File: config.mk
export PLATFORM = ihp-sg13g2
export DESIGN_NAME = tempo_sequencer_flat
export DESIGN_NICKNAME = d
export VERILOG_FILES = /design/src/rtl/metro_pkg.sv /design/src/rtl/tempo_sequencer_if.sv /design/src/rtl/seq_divider.sv /design/src/rtl/tempo_sequencer.sv /design/src/flat_wrapper.sv
export SDC_FILE = /design/constraint.sdc
export NUM_CORES = 1
export LEC_CHECK = 0
export ABC_AREA = 1
export BUFFER_PORTS_ARGS = -buffer_cell sg13g2_buf_4
export CORE_MARGIN = 24
export CORE_UTILIZATION = 37
export CTS_CLUSTER_SIZE = 4
export DETAILED_ROUTE_END_ITERATION = 10
export HOLD_SLACK_MARGIN = 0.06
export SYNTH_ARGS = -nofsm -noshare
export SYNTH_HDL_FRONTEND = slang
export SYNTH_HIERARCHICAL = 1
export SYNTH_SLANG_ARGS = --single-unit
export TNS_END_PERCENT = 5
File: constraint.sdc
create_clock -name clock -period 7.4 [get_ports clock]
set_clock_uncertainty 0.1 [all_clocks]
set_input_delay 0.74 -clock clock [delete_from_list [all_inputs] [get_ports clock]]
set_output_delay 0.74 -clock clock [all_outputs]
set_load 0.02 [all_outputs]
File: src/rtl/metro_pkg.sv
// Shared tempo constants, FSM state type and tempo/preset helpers.
package metro_pkg;

  localparam int BPM_MIN    = 60;
  localparam int BPM_MAX    = 230;
  localparam int BPM_STEP   = 10;
  localparam int PRESET_MAX = (BPM_MAX - BPM_MIN) / BPM_STEP;
  localparam int PHASES     = 14;

  typedef enum logic {
    ST_DIV,
    ST_RUN
  } seq_state_t;

  // Tempo is held internally as a step count k, bpm = BPM_MIN + BPM_STEP*k.
  function automatic logic [4:0] preset_step(input logic [4:0] code);
    return (code > 5'(PRESET_MAX)) ? 5'(PRESET_MAX) : code;
  endfunction

  function automatic logic [7:0] step_to_bpm(input logic [4:0] k);
    return 8'(BPM_MIN) + 8'(BPM_STEP) * {3'b000, k};
  endfunction

endpackage

File: src/rtl/tempo_sequencer_if.sv
// Switch/key inputs and display/speaker outputs of the tempo sequencer.
interface tempo_sequencer_if;
  logic [4:0] sw_preset;
  logic       tap_up_n;
  logic       tap_down_n;
  logic [7:0] beat_led;
  logic       click;
  logic [7:0] bpm;
  logic [3:0] bpm_hund;
  logic [3:0] bpm_tens;
  logic       busy;

  modport master (
    output sw_preset, tap_up_n, tap_down_n,
    input  beat_led, click, bpm, bpm_hund, bpm_tens, busy
  );

  modport slave (
    input  sw_preset, tap_up_n, tap_down_n,
    output beat_led, click, bpm, bpm_hund, bpm_tens, busy
  );
endinterface

File: src/rtl/seq_divider.sv
// 32-bit restoring divider: the start cycle performs the first of 32 steps,
// done pulses with the quotient valid; clear aborts a running division.
module seq_divider (
  input  logic        clock,
  input  logic        reset,
  input  logic        start,
  input  logic        clear,
  input  logic [31:0] dividend,
  input  logic [31:0] divisor,
  output logic        busy,
  output logic        done,
  output logic [31:0] quotient
);

  logic [31:0] rem;
  logic [31:0] dvs;
  logic [4:0]  cnt;
  logic [31:0] rem_in, quo_in, dvs_in, quo_nx;
  logic [32:0] rem_sh, rem_nx;

  always_comb begin
    rem_in = busy ? rem : 32'd0;
    quo_in = busy ? quotient : dividend;
    dvs_in = busy ? dvs : divisor;
    rem_sh = {rem_in, quo_in[31]};
    rem_nx = rem_sh;
    quo_nx = {quo_in[30:0], 1'b0};
    if (rem_sh >= {1'b0, dvs_in}) begin
      rem_nx = rem_sh - {1'b0, dvs_in};
      quo_nx = {quo_in[30:0], 1'b1};
    end
  end

  always_ff @(posedge clock) begin
    done <= 1'b0;
    if (!reset || clear) begin
      busy <= 1'b0;
      cnt  <= 5'd0;
    end else if (busy) begin
      rem      <= rem_nx[31:0];
      quotient <= quo_nx;
      cnt      <= cnt - 5'd1;
      if (cnt == 5'd1) begin
        busy <= 1'b0;
        done <= 1'b1;
      end
    end else if (start) begin
      rem      <= rem_nx[31:0];
      quotient <= quo_nx;
      dvs      <= divisor;
      cnt      <= 5'd31;
      busy     <= 1'b1;
    end
  end

endmodule

File: src/rtl/tempo_sequencer.sv
// Metronome: preset/up/down tempo control, phase-length division and a
// 14-phase LED sweep with clicks at both ends of the sweep.
module tempo_sequencer
  import metro_pkg::*;
#(
  parameter int CLK_HZ       = 50_000_000,
  parameter int CLICK_CYCLES = 500_000
) (
  input  logic            clock,
  input  logic            reset,
  tempo_sequencer_if.slave io
);

  localparam logic [31:0] NUMERATOR = 32'(64'(CLK_HZ) * 64'd60);

  logic [4:0]  sw_s1, sw_s2, preset_q;
  logic        up_s1, up_s2, up_prev, dn_s1, dn_s2, dn_prev;
  logic        up_press, dn_press, preset_chg, bpm_chg;
  logic [4:0]  step, step_nx;
  seq_state_t  state, state_nx;
  logic        pend, div_start, div_clear, div_busy, div_done, done_ok;
  logic [31:0] div_q, divisor;
  logic        running, last, p_pend, click_q;
  logic [3:0]  pos, pos_nx;
  logic [2:0]  idx;
  logic [31:0] pcnt, p_cur, p_next, ccnt;
  logic [4:0]  tens_total;

  always_ff @(posedge clock) begin
    sw_s1 <= io.sw_preset;
    sw_s2 <= sw_s1;
  end

  always_ff @(posedge clock) begin
    if (!reset) begin
      {up_s1, up_s2, up_prev} <= 3'b111;
      {dn_s1, dn_s2, dn_prev} <= 3'b111;
    end else begin
      {up_s1, up_s2, up_prev} <= {io.tap_up_n, up_s1, up_s2};
      {dn_s1, dn_s2, dn_prev} <= {io.tap_down_n, dn_s1, dn_s2};
    end
  end

  always_comb begin
    up_press   = up_prev & ~up_s2;
    dn_press   = dn_prev & ~dn_s2;
    preset_chg = (sw_s2 != preset_q);
    step_nx    = step;
    if (preset_chg)
      step_nx = preset_step(sw_s2);
    else if (up_press && !dn_press && step != 5'(PRESET_MAX))
      step_nx = step + 5'd1;
    else if (dn_press && !up_press && step != 5'd0)
      step_nx = step - 5'd1;
    bpm_chg   = (step_nx != step);
    // A change while dividing aborts; the restart is issued next cycle.
    div_start = (bpm_chg | pend) & ~div_busy;
    div_clear = bpm_chg & div_busy;
    divisor   = 32'(step_to_bpm(step_nx)) * 32'd7;
    done_ok   = div_done & ~bpm_chg;
    state_nx  = state;
    if (bpm_chg)
      state_nx = ST_DIV;
    else if (state == ST_DIV && done_ok)
      state_nx = ST_RUN;
  end

  always_ff @(posedge clock) begin
    if (!reset) state <= ST_DIV;
    else        state <= state_nx;
  end

  seq_divider u_div (
    .clock    (clock),
    .reset    (reset),
    .start    (div_start),
    .clear    (div_clear),
    .dividend (NUMERATOR),
    .divisor  (divisor),
    .busy     (div_busy),
    .done     (div_done),
    .quotient (div_q)
  );

  always_comb begin
    last   = running && (pcnt == p_cur - 32'd1);
    pos_nx = (pos == 4'(PHASES - 1)) ? 4'd0 : pos + 4'd1;
    idx    = (pos <= 4'd7) ? pos[2:0] : 3'(4'd14 - pos);
  end

  always_ff @(posedge clock) begin
    if (!reset) begin
      preset_q <= sw_s2;
      step     <= preset_step(sw_s2);
      pend     <= 1'b1;
      running  <= 1'b0;
      pos      <= 4'd0;
      pcnt     <= 32'd0;
      p_cur    <= 32'd0;
      p_next   <= 32'd0;
      p_pend   <= 1'b0;
      click_q  <= 1'b0;
      ccnt     <= 32'd0;
    end else begin
      preset_q <= sw_s2;
      step     <= step_nx;
      pend     <= div_clear;
      if (done_ok && !running) begin
        running <= 1'b1;
        pos     <= 4'd0;
        pcnt    <= 32'd0;
        p_cur   <= div_q;
        click_q <= 1'b1;
        ccnt    <= 32'd1;
      end else begin
        if (done_ok) begin
          p_next <= div_q;
          p_pend <= 1'b1;
        end
        if (last) begin
          pos  <= pos_nx;
          pcnt <= 32'd0;
          if (done_ok) begin
            p_cur  <= div_q;
            p_pend <= 1'b0;
          end else if (p_pend) begin
            p_cur  <= p_next;
            p_pend <= 1'b0;
          end
          click_q <= (pos_nx == 4'd0) || (pos_nx == 4'd7);
          ccnt    <= 32'd1;
        end else begin
          if (running) pcnt <= pcnt + 32'd1;
          if (click_q) begin
            if (ccnt == 32'(CLICK_CYCLES)) click_q <= 1'b0;
            else                           ccnt    <= ccnt + 32'd1;
          end
        end
      end
    end
  end

  always_comb begin
    tens_total  = 5'(BPM_MIN / BPM_STEP) + step;
    io.bpm_hund = 4'd0;
    io.bpm_tens = 4'(tens_total);
    if (tens_total >= 5'd20) begin
      io.bpm_hund = 4'd2;
      io.bpm_tens = 4'(tens_total - 5'd20);
    end else if (tens_total >= 5'd10) begin
      io.bpm_hund = 4'd1;
      io.bpm_tens = 4'(tens_total - 5'd10);
    end
  end

  assign io.bpm      = step_to_bpm(step);
  assign io.beat_led = running ? (8'd1 << idx) : 8'd0;
  assign io.click    = click_q;
  assign io.busy     = (state == ST_DIV);

endmodule

File: src/flat_wrapper.sv
// flat-port wrapper written by rule: the top's interface ports become plain ports
module tempo_sequencer_flat import metro_pkg::*;
#(
  parameter int CLK_HZ       = 50_000_000,
  parameter int CLICK_CYCLES = 500_000
)
  (clock, reset, io_sw_preset, io_tap_up_n, io_tap_down_n, io_beat_led, io_click, io_bpm, io_bpm_hund, io_bpm_tens, io_busy);
  tempo_sequencer_if io_i ();
  input  logic clock;
  input  logic reset;
  input wire logic [$bits(io_i.sw_preset)-1:0] io_sw_preset;
  input wire logic [$bits(io_i.tap_up_n)-1:0] io_tap_up_n;
  input wire logic [$bits(io_i.tap_down_n)-1:0] io_tap_down_n;
  output wire logic [$bits(io_i.beat_led)-1:0] io_beat_led;
  output wire logic [$bits(io_i.click)-1:0] io_click;
  output wire logic [$bits(io_i.bpm)-1:0] io_bpm;
  output wire logic [$bits(io_i.bpm_hund)-1:0] io_bpm_hund;
  output wire logic [$bits(io_i.bpm_tens)-1:0] io_bpm_tens;
  output wire logic [$bits(io_i.busy)-1:0] io_busy;
  assign io_i.sw_preset = io_sw_preset;
  assign io_i.tap_up_n = io_tap_up_n;
  assign io_i.tap_down_n = io_tap_down_n;
  assign io_beat_led = io_i.beat_led;
  assign io_click = io_i.click;
  assign io_bpm = io_i.bpm;
  assign io_bpm_hund = io_i.bpm_hund;
  assign io_bpm_tens = io_i.bpm_tens;
  assign io_busy = io_i.busy;
  tempo_sequencer #(.CLK_HZ(CLK_HZ), .CLICK_CYCLES(CLICK_CYCLES)) u_core (.clock(clock), .reset(reset), .io(io_i));
endmodule
==> run summary, run 1 <==
outcome: finished with violations
failing checks: max-fanout violations
crit end category: flop
fillcell total: 4790
height of the chip: 333 um
largest net degree at the start of global routing: 17
final worst path period need: 5610 ps
worst hold slack: 90.4 ps
critical path startpoint category: flop
setup bufs post-CTS: 0
Iteration-0 DRC Markers: 514
post-route ant nets: 0
setup_tns: 0 ps
cell area after layout: 37200 um2
period utilisation layout: 0.758
fmax: 178 MHz
CTS root buf: buf_16
# Taps: 0
CP dominant cell by count: nand2_2
Total Wirelength: 49000 um
total track usage: 0.0586
DRC errors left: 0
arrival time of the worst setup path: 5700 ps
CP required: 7490 ps
Avg Cell Area, Syn: 13.5 um2
Initial Utilization: 0.377
placement-stage cell area: 32700 um2
Slew @ Worst Pin: 363 ps
sequential share of the synthesized area: 0.433
Final setup viols: 0
area leader, netlist: dfrbpq_1
max-fanout violation count: 1
drt wl/cell: 18.1 um
critical path class: flop to flop
DR vias: 14200
pwr dens: 148 nW/um2
hold buffers post-CTS: 0
Synth cell types: 34
IO Port Bufs: 31
IO Pins: 35
Final Hold Fails: 0
HPWL after DPL: 36600 um
global-route wire length before repair: 82600 um
worst relative slew slack: 0.855
Top FF cell, synth: dfrbpq_1
Mapped Cells: 2228
first drt pass iteration count: 5
Final WS setup: 1790 ps
top post-synthesis cells by area: dfrbpq_1 (43%), nand2_1 (8.3%), nor2_1 (6.8%)
Synth Register Bits: 266
initial antenna violation count: 0
Core Area: 79800 um2
P&R area growth vs syn: 23.4%
clk buf depth: 3
count of pins over their slew limit: 0
post_cts resized: 0
commonest non-fill, non-tap cells in the layout: nand2_1 (345), nor2_1 (280), tiehi (278), dfrbpq_1 (266), inv_1 (247)
slowest stage delay, CP: 260 ps
H-tree levels: 4
Worst-Skew Late Latency: 320 ps
TritonCTS Buffers: 84
total gr overflow: 0
most common cell after layout, fill and taps aside: nand2_1
Die W: 333 um
Clock transition at path regs: 20 ps
MaxCap Viol Count: 0
Clock Sinks: 266
ant diodes: 0
crit path max fanout: 8
routability cong.: 0.484
hold crit path type: flop to flop
critical path's slowest cell: buf_1
number of global-route vias before repair: 14500
Nets: 2706
share of cells above drive strength 1: 0.122
P_leak: 2880 nW
CTS tree: built
VDD IR max: 3710 uV
# rows: 74
DP Worst Slack: 1940 ps
routed vias/inst: 5.25
mapped cell area: 30100 um2
DIE AREA: 111000 um2
Yosys Warn Count: 5
post-synth top area share: 0.433
unrepaired setup endpoints after global routing: false
## routing by layer
| metal | global-route usage | wire (um) |
|---|---|---|
| Metal2 | 0.147 | 27300 |
| Metal3 | 0.0920 | 20800 |
| Metal4 | 0.000381 | 828 |
| Metal5 | 0 | 9 |
## cells in the mapped netlist, types with 34 or more instances
library cell	instances
nand2_2	146
nor3_1	71
nand2b_1	44
xnor2_1	75
nand2_1	345
buf_1	70
a21oi_1	171
nor2_1	280
dfrbpq_1	266
xor2_1	34
o21ai_1	167
nand3_1	150
inv_1	247
## power by group
| group | switching [W] | total, W | internal, W |
|---|---|---|---|
| Sequential | 0.0000668 | 0.00227 | 0.00220 |
| Clock | 0.000654 | 0.00255 | 0.00189 |
| Combinational | 0.000455 | 0.000694 | 0.000238 |
## metrics by stage
step	util	instances	total power, W
2_1_floorplan	-	2566	0.00281
3_3_place_gp	0.411	2611	0.00295
3_5_place_dp	0.411	2611	0.00297
4_1_cts	0.466	2709	0.00554
5_1_grt	0.466	2709	0.00572
6_report	0.466	2709	0.00551
## sequential cells by signal (all words and copies together) (netlist names), 5 cells and up
register / flops
u_core/sw_s2: 5
u_core/step: 5
u_core/sw_s1: 5
u_core/u_div/dvs: 32
u_core/pcnt: 32
u_core/u_div/quotient: 32
u_core/u_div/cnt: 5
u_core/u_div/rem: 32
u_core/p_next: 32
u_core/p_cur: 32
u_core/preset_q: 5
u_core/ccnt: 32
## final timing paths
check,from,to,slack (ps),cells past startpoint
hold reg to reg,u_core/sw_s1[1]$_DFF_P_,u_core/sw_s2[1]$_DFF_P_,90,0
setup reg to reg,u_core/step[3]$_DFF_P_,u_core/u_div/rem[1]$_DFFE_PP_,1790,64
setup / recovery,u_core/step[3]$_DFF_P_,u_core/u_div/rem[1]$_DFFE_PP_,1790,64
hold / removal,u_core/sw_s1[1]$_DFF_P_,u_core/sw_s2[1]$_DFF_P_,90,0
## final cells by class
type | instances | area (um2) | area share
sequential | 266 | 13000 | 0.351
tie | 341 | 2470 | 0.0666
clock inverter | 1 | 7.26 | 0.000195
timing repair buffer | 156 | 1360 | 0.0365
inverter | 250 | 1380 | 0.0371
clock buffer | 97 | 4400 | 0.118
multi-input combinational | 1598 | 14500 | 0.390
## worst max-delay path: cells and delay by family, from the launching register on
family / cells / cell delay [ps]
buffers and inverters: 7 / 960
xor gates and xnor gates: 2 / 200
and+or+nand+nor: 54 / 3890
AOI/OAI and AO/OA: 1 / 130
DFF: 1 / 200
## logic make-up (layout without fill, tap and decap cells)
| kind of cell | after synthesis | after routing | share of synthesized area |
|---|---|---|---|
| compound gates | 349 | 349 | 0.107 |
| xor+xnor | 109 | 109 | 0.0526 |
| buf+inv | 361 | 504 | 0.0843 |
| flops | 266 | 266 | 0.433 |
| mux | 1 | 1 | 0.000603 |
| other cells | 3 | 341 | 0.000723 |
| simple gates | 1139 | 1139 | 0.322 |
Power figures use the tool's default switching activity.
==> run 2: changes to the inputs <==
==> constraint.sdc (replaced) <==
create_clock -name clock -period 5.35 [get_ports clock]
set_clock_uncertainty 0.1 [all_clocks]
set_input_delay 0.535 -clock clock [delete_from_list [all_inputs] [get_ports clock]]
set_output_delay 0.535 -clock clock [all_outputs]
set_load 0.02 [all_outputs]
==> run 2 against run 1 <==
Compared with the run above:
- the flow still finishes with violations (max-fanout violations)
- first-iteration DRC count up 35%
- wire length about the same
- worst hold slack worse by 0.86 ps
- cell area up 0.78%
- sequential cell count unchanged
- fmax up 13%
- clock power up 38%
- highest routed layer unchanged
- die area unchanged
- largest power group unchanged
- critical endpoint is now u_core/u_div/rem[16]$_DFFE_PP_
==> run summary, run 2 (synthesis gave the netlist of run 1 again) <==
Core Area: 79800 um2
drt wl/cell: 17.9 um
P_leak: 2870 nW
count of pins over their slew limit: 0
Nets: 2731
DIE AREA: 111000 um2
Final setup viols: 0
Pint: 0.00601 W
Initial Utilization: 0.377
Comb pwr share: 0.130
DRC errors left: 0
max-fanout violation count: 1
fmax: 201 MHz
clock share of power: 0.460
CP dominant cell by count: nand2_2
final core occ: 0.469
critical path's slowest cell: dfrbpq_2
pwr dens: 204 nW/um2
H-tree levels: 4
slowest stage delay, CP: 220 ps
clk buf depth: 3
fillcell total: 4790
HPWL after DPL: 37100 um
hold buffers post-CTS: 0
# Taps: 0
crit end category: flop
hold crit path type: flop to flop
Total Wirelength: 49000 um
routability cong.: 0.481
IO Port Bufs: 31
period utilisation layout: 0.931
switching share of total power: 0.213
commonest non-fill, non-tap cells in the layout: nand2_1 (338), tiehi (278), nor2_1 (276), dfrbpq_1 (263), inv_1 (246)
routed vias/inst: 5.16
ant diodes: 0
height of the chip: 333 um
crit path max fanout: 8
P_sw: 0.00163 W
DR vias: 14100
share of cells above drive strength 1: 0.131
final cell count without fillers: 2734
sequential power share: 0.410
outcome: finished with violations
Clock Sinks: 266
Multi-input gate area: 14600 um2
register area: 13000 um2
WHS Path Cells: 0
critical path class: flop to flop
P&R area growth vs syn: 24.4%
number of global-route vias before repair: 14400
VDD IR max: 7580 uV
largest net degree at the start of global routing: 17
total gr overflow: 0
Die W: 333 um
DP Cell Count: 2623
Slew @ Worst Pin: 396 ps
CTS root buf: buf_16
# rows: 74
global-route wire length before repair: 81800 um
total track usage: 0.0584
final worst path period need: 4980 ps
MaxCap Viol Count: 0
Clock transition at path regs: 20 ps
first drt pass iteration count: 4
reg2reg path depth: 60
Metal2 Resource Use GR: 0.145
post-route ant nets: 0
TritonCTS Buffers: 84
GR Util Metal3: 0.0931
arrival time of the worst setup path: 5080 ps
grt peak-use layer: Metal2
failing checks: max-fanout violations
initial antenna violation count: 0
Iteration-0 DRC Markers: 696
critical path startpoint category: flop
most common cell after layout, fill and taps aside: nand2_1
Metal4 GRT Util: 0.000990
IO Pins: 35
CP required: 5440 ps
Final Hold Fails: 0
worst relative slew slack: 0.842
CTS tree: built
setup_tns: 0 ps
Worst-Skew Late Latency: 330 ps
-- run 2: cell types whose count changed in the layout (fill, tap and decap cells not counted), sizes merged --
cell and delta:
buf +25
-- run 2: repair_timing --
| item | CTS | global route |
|---|---|---|
| gates resized for setup | 0 | 31 |
| endpoints found under the setup margin | 0 | 33 |
| setup buffers | 0 | 13 |
-- run 2: cell type report --
cell class              count  area share
inverters                 250      0.0368
tie cells                 341      0.0661
repair buffers            181      0.0420
multi-input cells        1598       0.389
clock buffers              97       0.118
flip-flops and latches    266       0.348
clock inverters             1    0.000194
-- run 2: power by group through the flow --
| stage | clock network [W] | logic (W) | registers, W |
|---|---|---|---|
| 2_1_floorplan | 0 | 0.000772 | 0.00312 |
| 3_3_place_gp | 0 | 0.000936 | 0.00315 |
| 3_5_place_dp | 0 | 0.000958 | 0.00315 |
| 4_1_cts | 0.00355 | 0.000968 | 0.00314 |
| 5_1_grt | 0.00365 | 0.00113 | 0.00316 |
| 6_report | 0.00352 | 0.000989 | 0.00313 |
-- run 2: stage by stage --
stage	instance area [um2]	setup slack (ps)	power, W	hold slack (ps)
detailed placement	32800	189	0.00411	86.0
finish	37400	369	0.00764	89.5
CTS	37200	106	0.00765	90.3
floorplan	32600	852	0.00389	83.6
global placement	32800	520	0.00408	85.6
global route	37400	-80.1	0.00793	91.1
-- run 2: layer usage --
layer | part of all wire | routed length (um)
Metal4 | 0.020 | 967
Metal5 | 0.000020 | 1
Metal2 | 0.55 | 27100
Metal3 | 0.43 | 20900
-- run 2: path summary, 6_finish.rpt --
path              slack, ps                    start                        endpoint
setup / recovery        370   u_core/step[3]$_DFF_P_  u_core/u_div/rem[16]$_DFFE_PP_
hold reg to reg          90  u_core/sw_s1[1]$_DFF_P_         u_core/sw_s2[1]$_DFF_P_
setup reg to reg        370   u_core/step[3]$_DFF_P_  u_core/u_div/rem[16]$_DFFE_PP_
hold / removal           90  u_core/sw_s1[1]$_DFF_P_         u_core/sw_s2[1]$_DFF_P_
-- run 2: critical path: cells and delay by family, from the launching register on --
| kind | cells | cell delay [ps] |
|---|---|---|
| AOI/OAI and AO/OA | 2 | 330 |
| xor gates and xnor gates | 4 | 510 |
| buffers and inverters | 3 | 390 |
| DFF | 1 | 220 |
| and+or+nand+nor | 51 | 3280 |
==> run 3: changes to the inputs <==
--- a/config.mk
+++ b/config.mk
@@ -12,6 +12,7 @@
 export CTS_CLUSTER_SIZE = 4
 export DETAILED_ROUTE_END_ITERATION = 10
 export HOLD_SLACK_MARGIN = 0.06
+export REMOVE_ABC_BUFFERS = 1
 export SYNTH_ARGS = -nofsm -noshare
 export SYNTH_HDL_FRONTEND = slang
 export SYNTH_HIERARCHICAL = 1
==> run 3 against run 2 <==
Compared with the run above:
- the flow still finishes with violations (max-fanout violations)
- fmax up 3.1%
- global-route usage is 0.20 points lower
- via count fell by 0.50%
- non-clock buffer count shrank 2
- largest cell class unchanged
==> run summary, run 3 (synthesis gave the netlist of run 1 again) <==
DIE AREA: 111000 um2
hold crit path type: flop to flop
period utilisation layout: 0.903
critical path's slowest cell: dfrbpq_1
pwr dens: 202 nW/um2
TritonCTS Buffers: 84
ant diodes: 0
final worst path period need: 4830 ps
routability cong.: 0.474
final core occ: 0.471
CTS tree: built
Total Wirelength: 47600 um
Nets: 2729
crit end category: flop
CP dominant cell by count: nand2_2
outcome: finished with violations
Final Hold Fails: 0
Final setup viols: 0
Worst-Skew Late Latency: 320 ps
commonest non-fill, non-tap cells in the layout: nand2_1 (337), tiehi (278), nor2_1 (276), dfrbpq_1 (264), inv_1 (245)
crit path max fanout: 7
largest net degree at the start of global routing: 17
Clock Sinks: 266
HPWL after DPL: 35800 um
clk buf depth: 3
VDD IR max: 9740 uV
slowest stage delay, CP: 230 ps
IO Pins: 35
max-fanout violation count: 1
total track usage: 0.0565
critical path class: flop to flop
IO Port Bufs: 31
global-route wire length before repair: 80000 um
DRC errors left: 0
most common cell after layout, fill and taps aside: nand2_1
crit path buf inv count: 5
Slew @ Worst Pin: 449 ps
Clock transition at path regs: 20 ps
setup_tns: 0 ps
total gr overflow: 0
post-route ant nets: 0
H-tree levels: 4
cell family with most CP delay: simple AND/OR/NAND/NOR gates
number of global-route vias before repair: 14100
initial antenna violation count: 0
fmax: 207 MHz
P&R area growth vs syn: 24.7%
CP required: 5440 ps
# rows: 74
# Taps: 0
worst relative slew slack: 0.821
Die W: 333 um
drt wl/cell: 17.4 um
arrival time of the worst setup path: 4920 ps
DR vias: 14000
critical path startpoint category: flop
MaxCap Viol Count: 0
failing checks: max-fanout violations
Core Area: 79800 um2
first drt pass iteration count: 4
share of cells above drive strength 1: 0.133
P_leak: 2860 nW
Initial Utilization: 0.377
count of pins over their slew limit: 0
height of the chip: 333 um
routed vias/inst: 5.13
Iteration-0 DRC Markers: 544
CTS root buf: buf_16
-- run 3: timing repair --
| item | CTS | global route |
|---|---|---|
| pin swaps | 0 | 6 |
| hold buffers | 0 | 0 |
| setup buffers | 0 | 16 |
| endpoints found under the setup margin | 2 | 33 |
| resized for setup | 1 | 42 |
-- run 3: per-layer routing --
metal | GRT usage | vias up | wire length (um)
Metal1 | - | 7957 | -
Metal2 | 0.141 | 5933 | 27100
Metal3 | 0.0893 | 138 | 19900
Metal4 | 0.000343 | 0 | 706
Metal5 | 0 | - | 0
-- run 3: layout make-up --
type	instances	area [um2]
Timing Repair Buffer	179	1650
Inverter	250	1380
Sequential cell	266	13000
Clock buffer	97	4400
Clock inverter	1	7.26
Fill cell	4773	42200
Tie cell	341	2470
Multi-Input combinational cell	1598	14600
-- run 3: worst paths after layout --
| kind | slack (ps) | startpoint | to | cells past startpoint |
|---|---|---|---|---|
| min reg2reg | 90 | u_core/sw_s1[2]$_DFF_P_ | u_core/sw_s2[2]$_DFF_P_ | 0 |
| min | 90 | u_core/sw_s1[2]$_DFF_P_ | u_core/sw_s2[2]$_DFF_P_ | 0 |
| max | 520 | u_core/step[2]$_DFF_P_ | u_core/u_div/rem[1]$_DFFE_PP_ | 62 |
| max reg2reg | 520 | u_core/step[2]$_DFF_P_ | u_core/u_div/rem[1]$_DFFE_PP_ | 62 |
-- run 3: power by group --
| part | internal (W) | switching, W | total (W) |
|---|---|---|---|
| registers | 0.00304 | 0.0000887 | 0.00313 |
| clock network | 0.00262 | 0.000882 | 0.00350 |
| logic | 0.000339 | 0.000614 | 0.000954 |
-- run 3: worst register-to-register path, delay by kind of cell (launching register included) --
kind	cells	stage delay, ps
AND/OR/NAND/NOR	51	3220
buffers and inverters	5	370
AO/OA/AOI/OAI	3	390
XOR/XNOR	3	360
flip-flops	1	230
-- run 3: stage by stage --
stage                     hold slack (ps)  std cells  worst slack [ps]  cell area [um2]  power [W]
final                                90.9       2732               517            37500    0.00759
after detailed placement             84.2       2618              72.5            32800    0.00409
after global placement               83.9       2618               413            32800    0.00406
after global routing                 95.4       2732             -73.9            37500    0.00789
after CTS                            92.6       2716              66.0            37200    0.00762
after floorplan                      83.6       2455               293            31400    0.00386
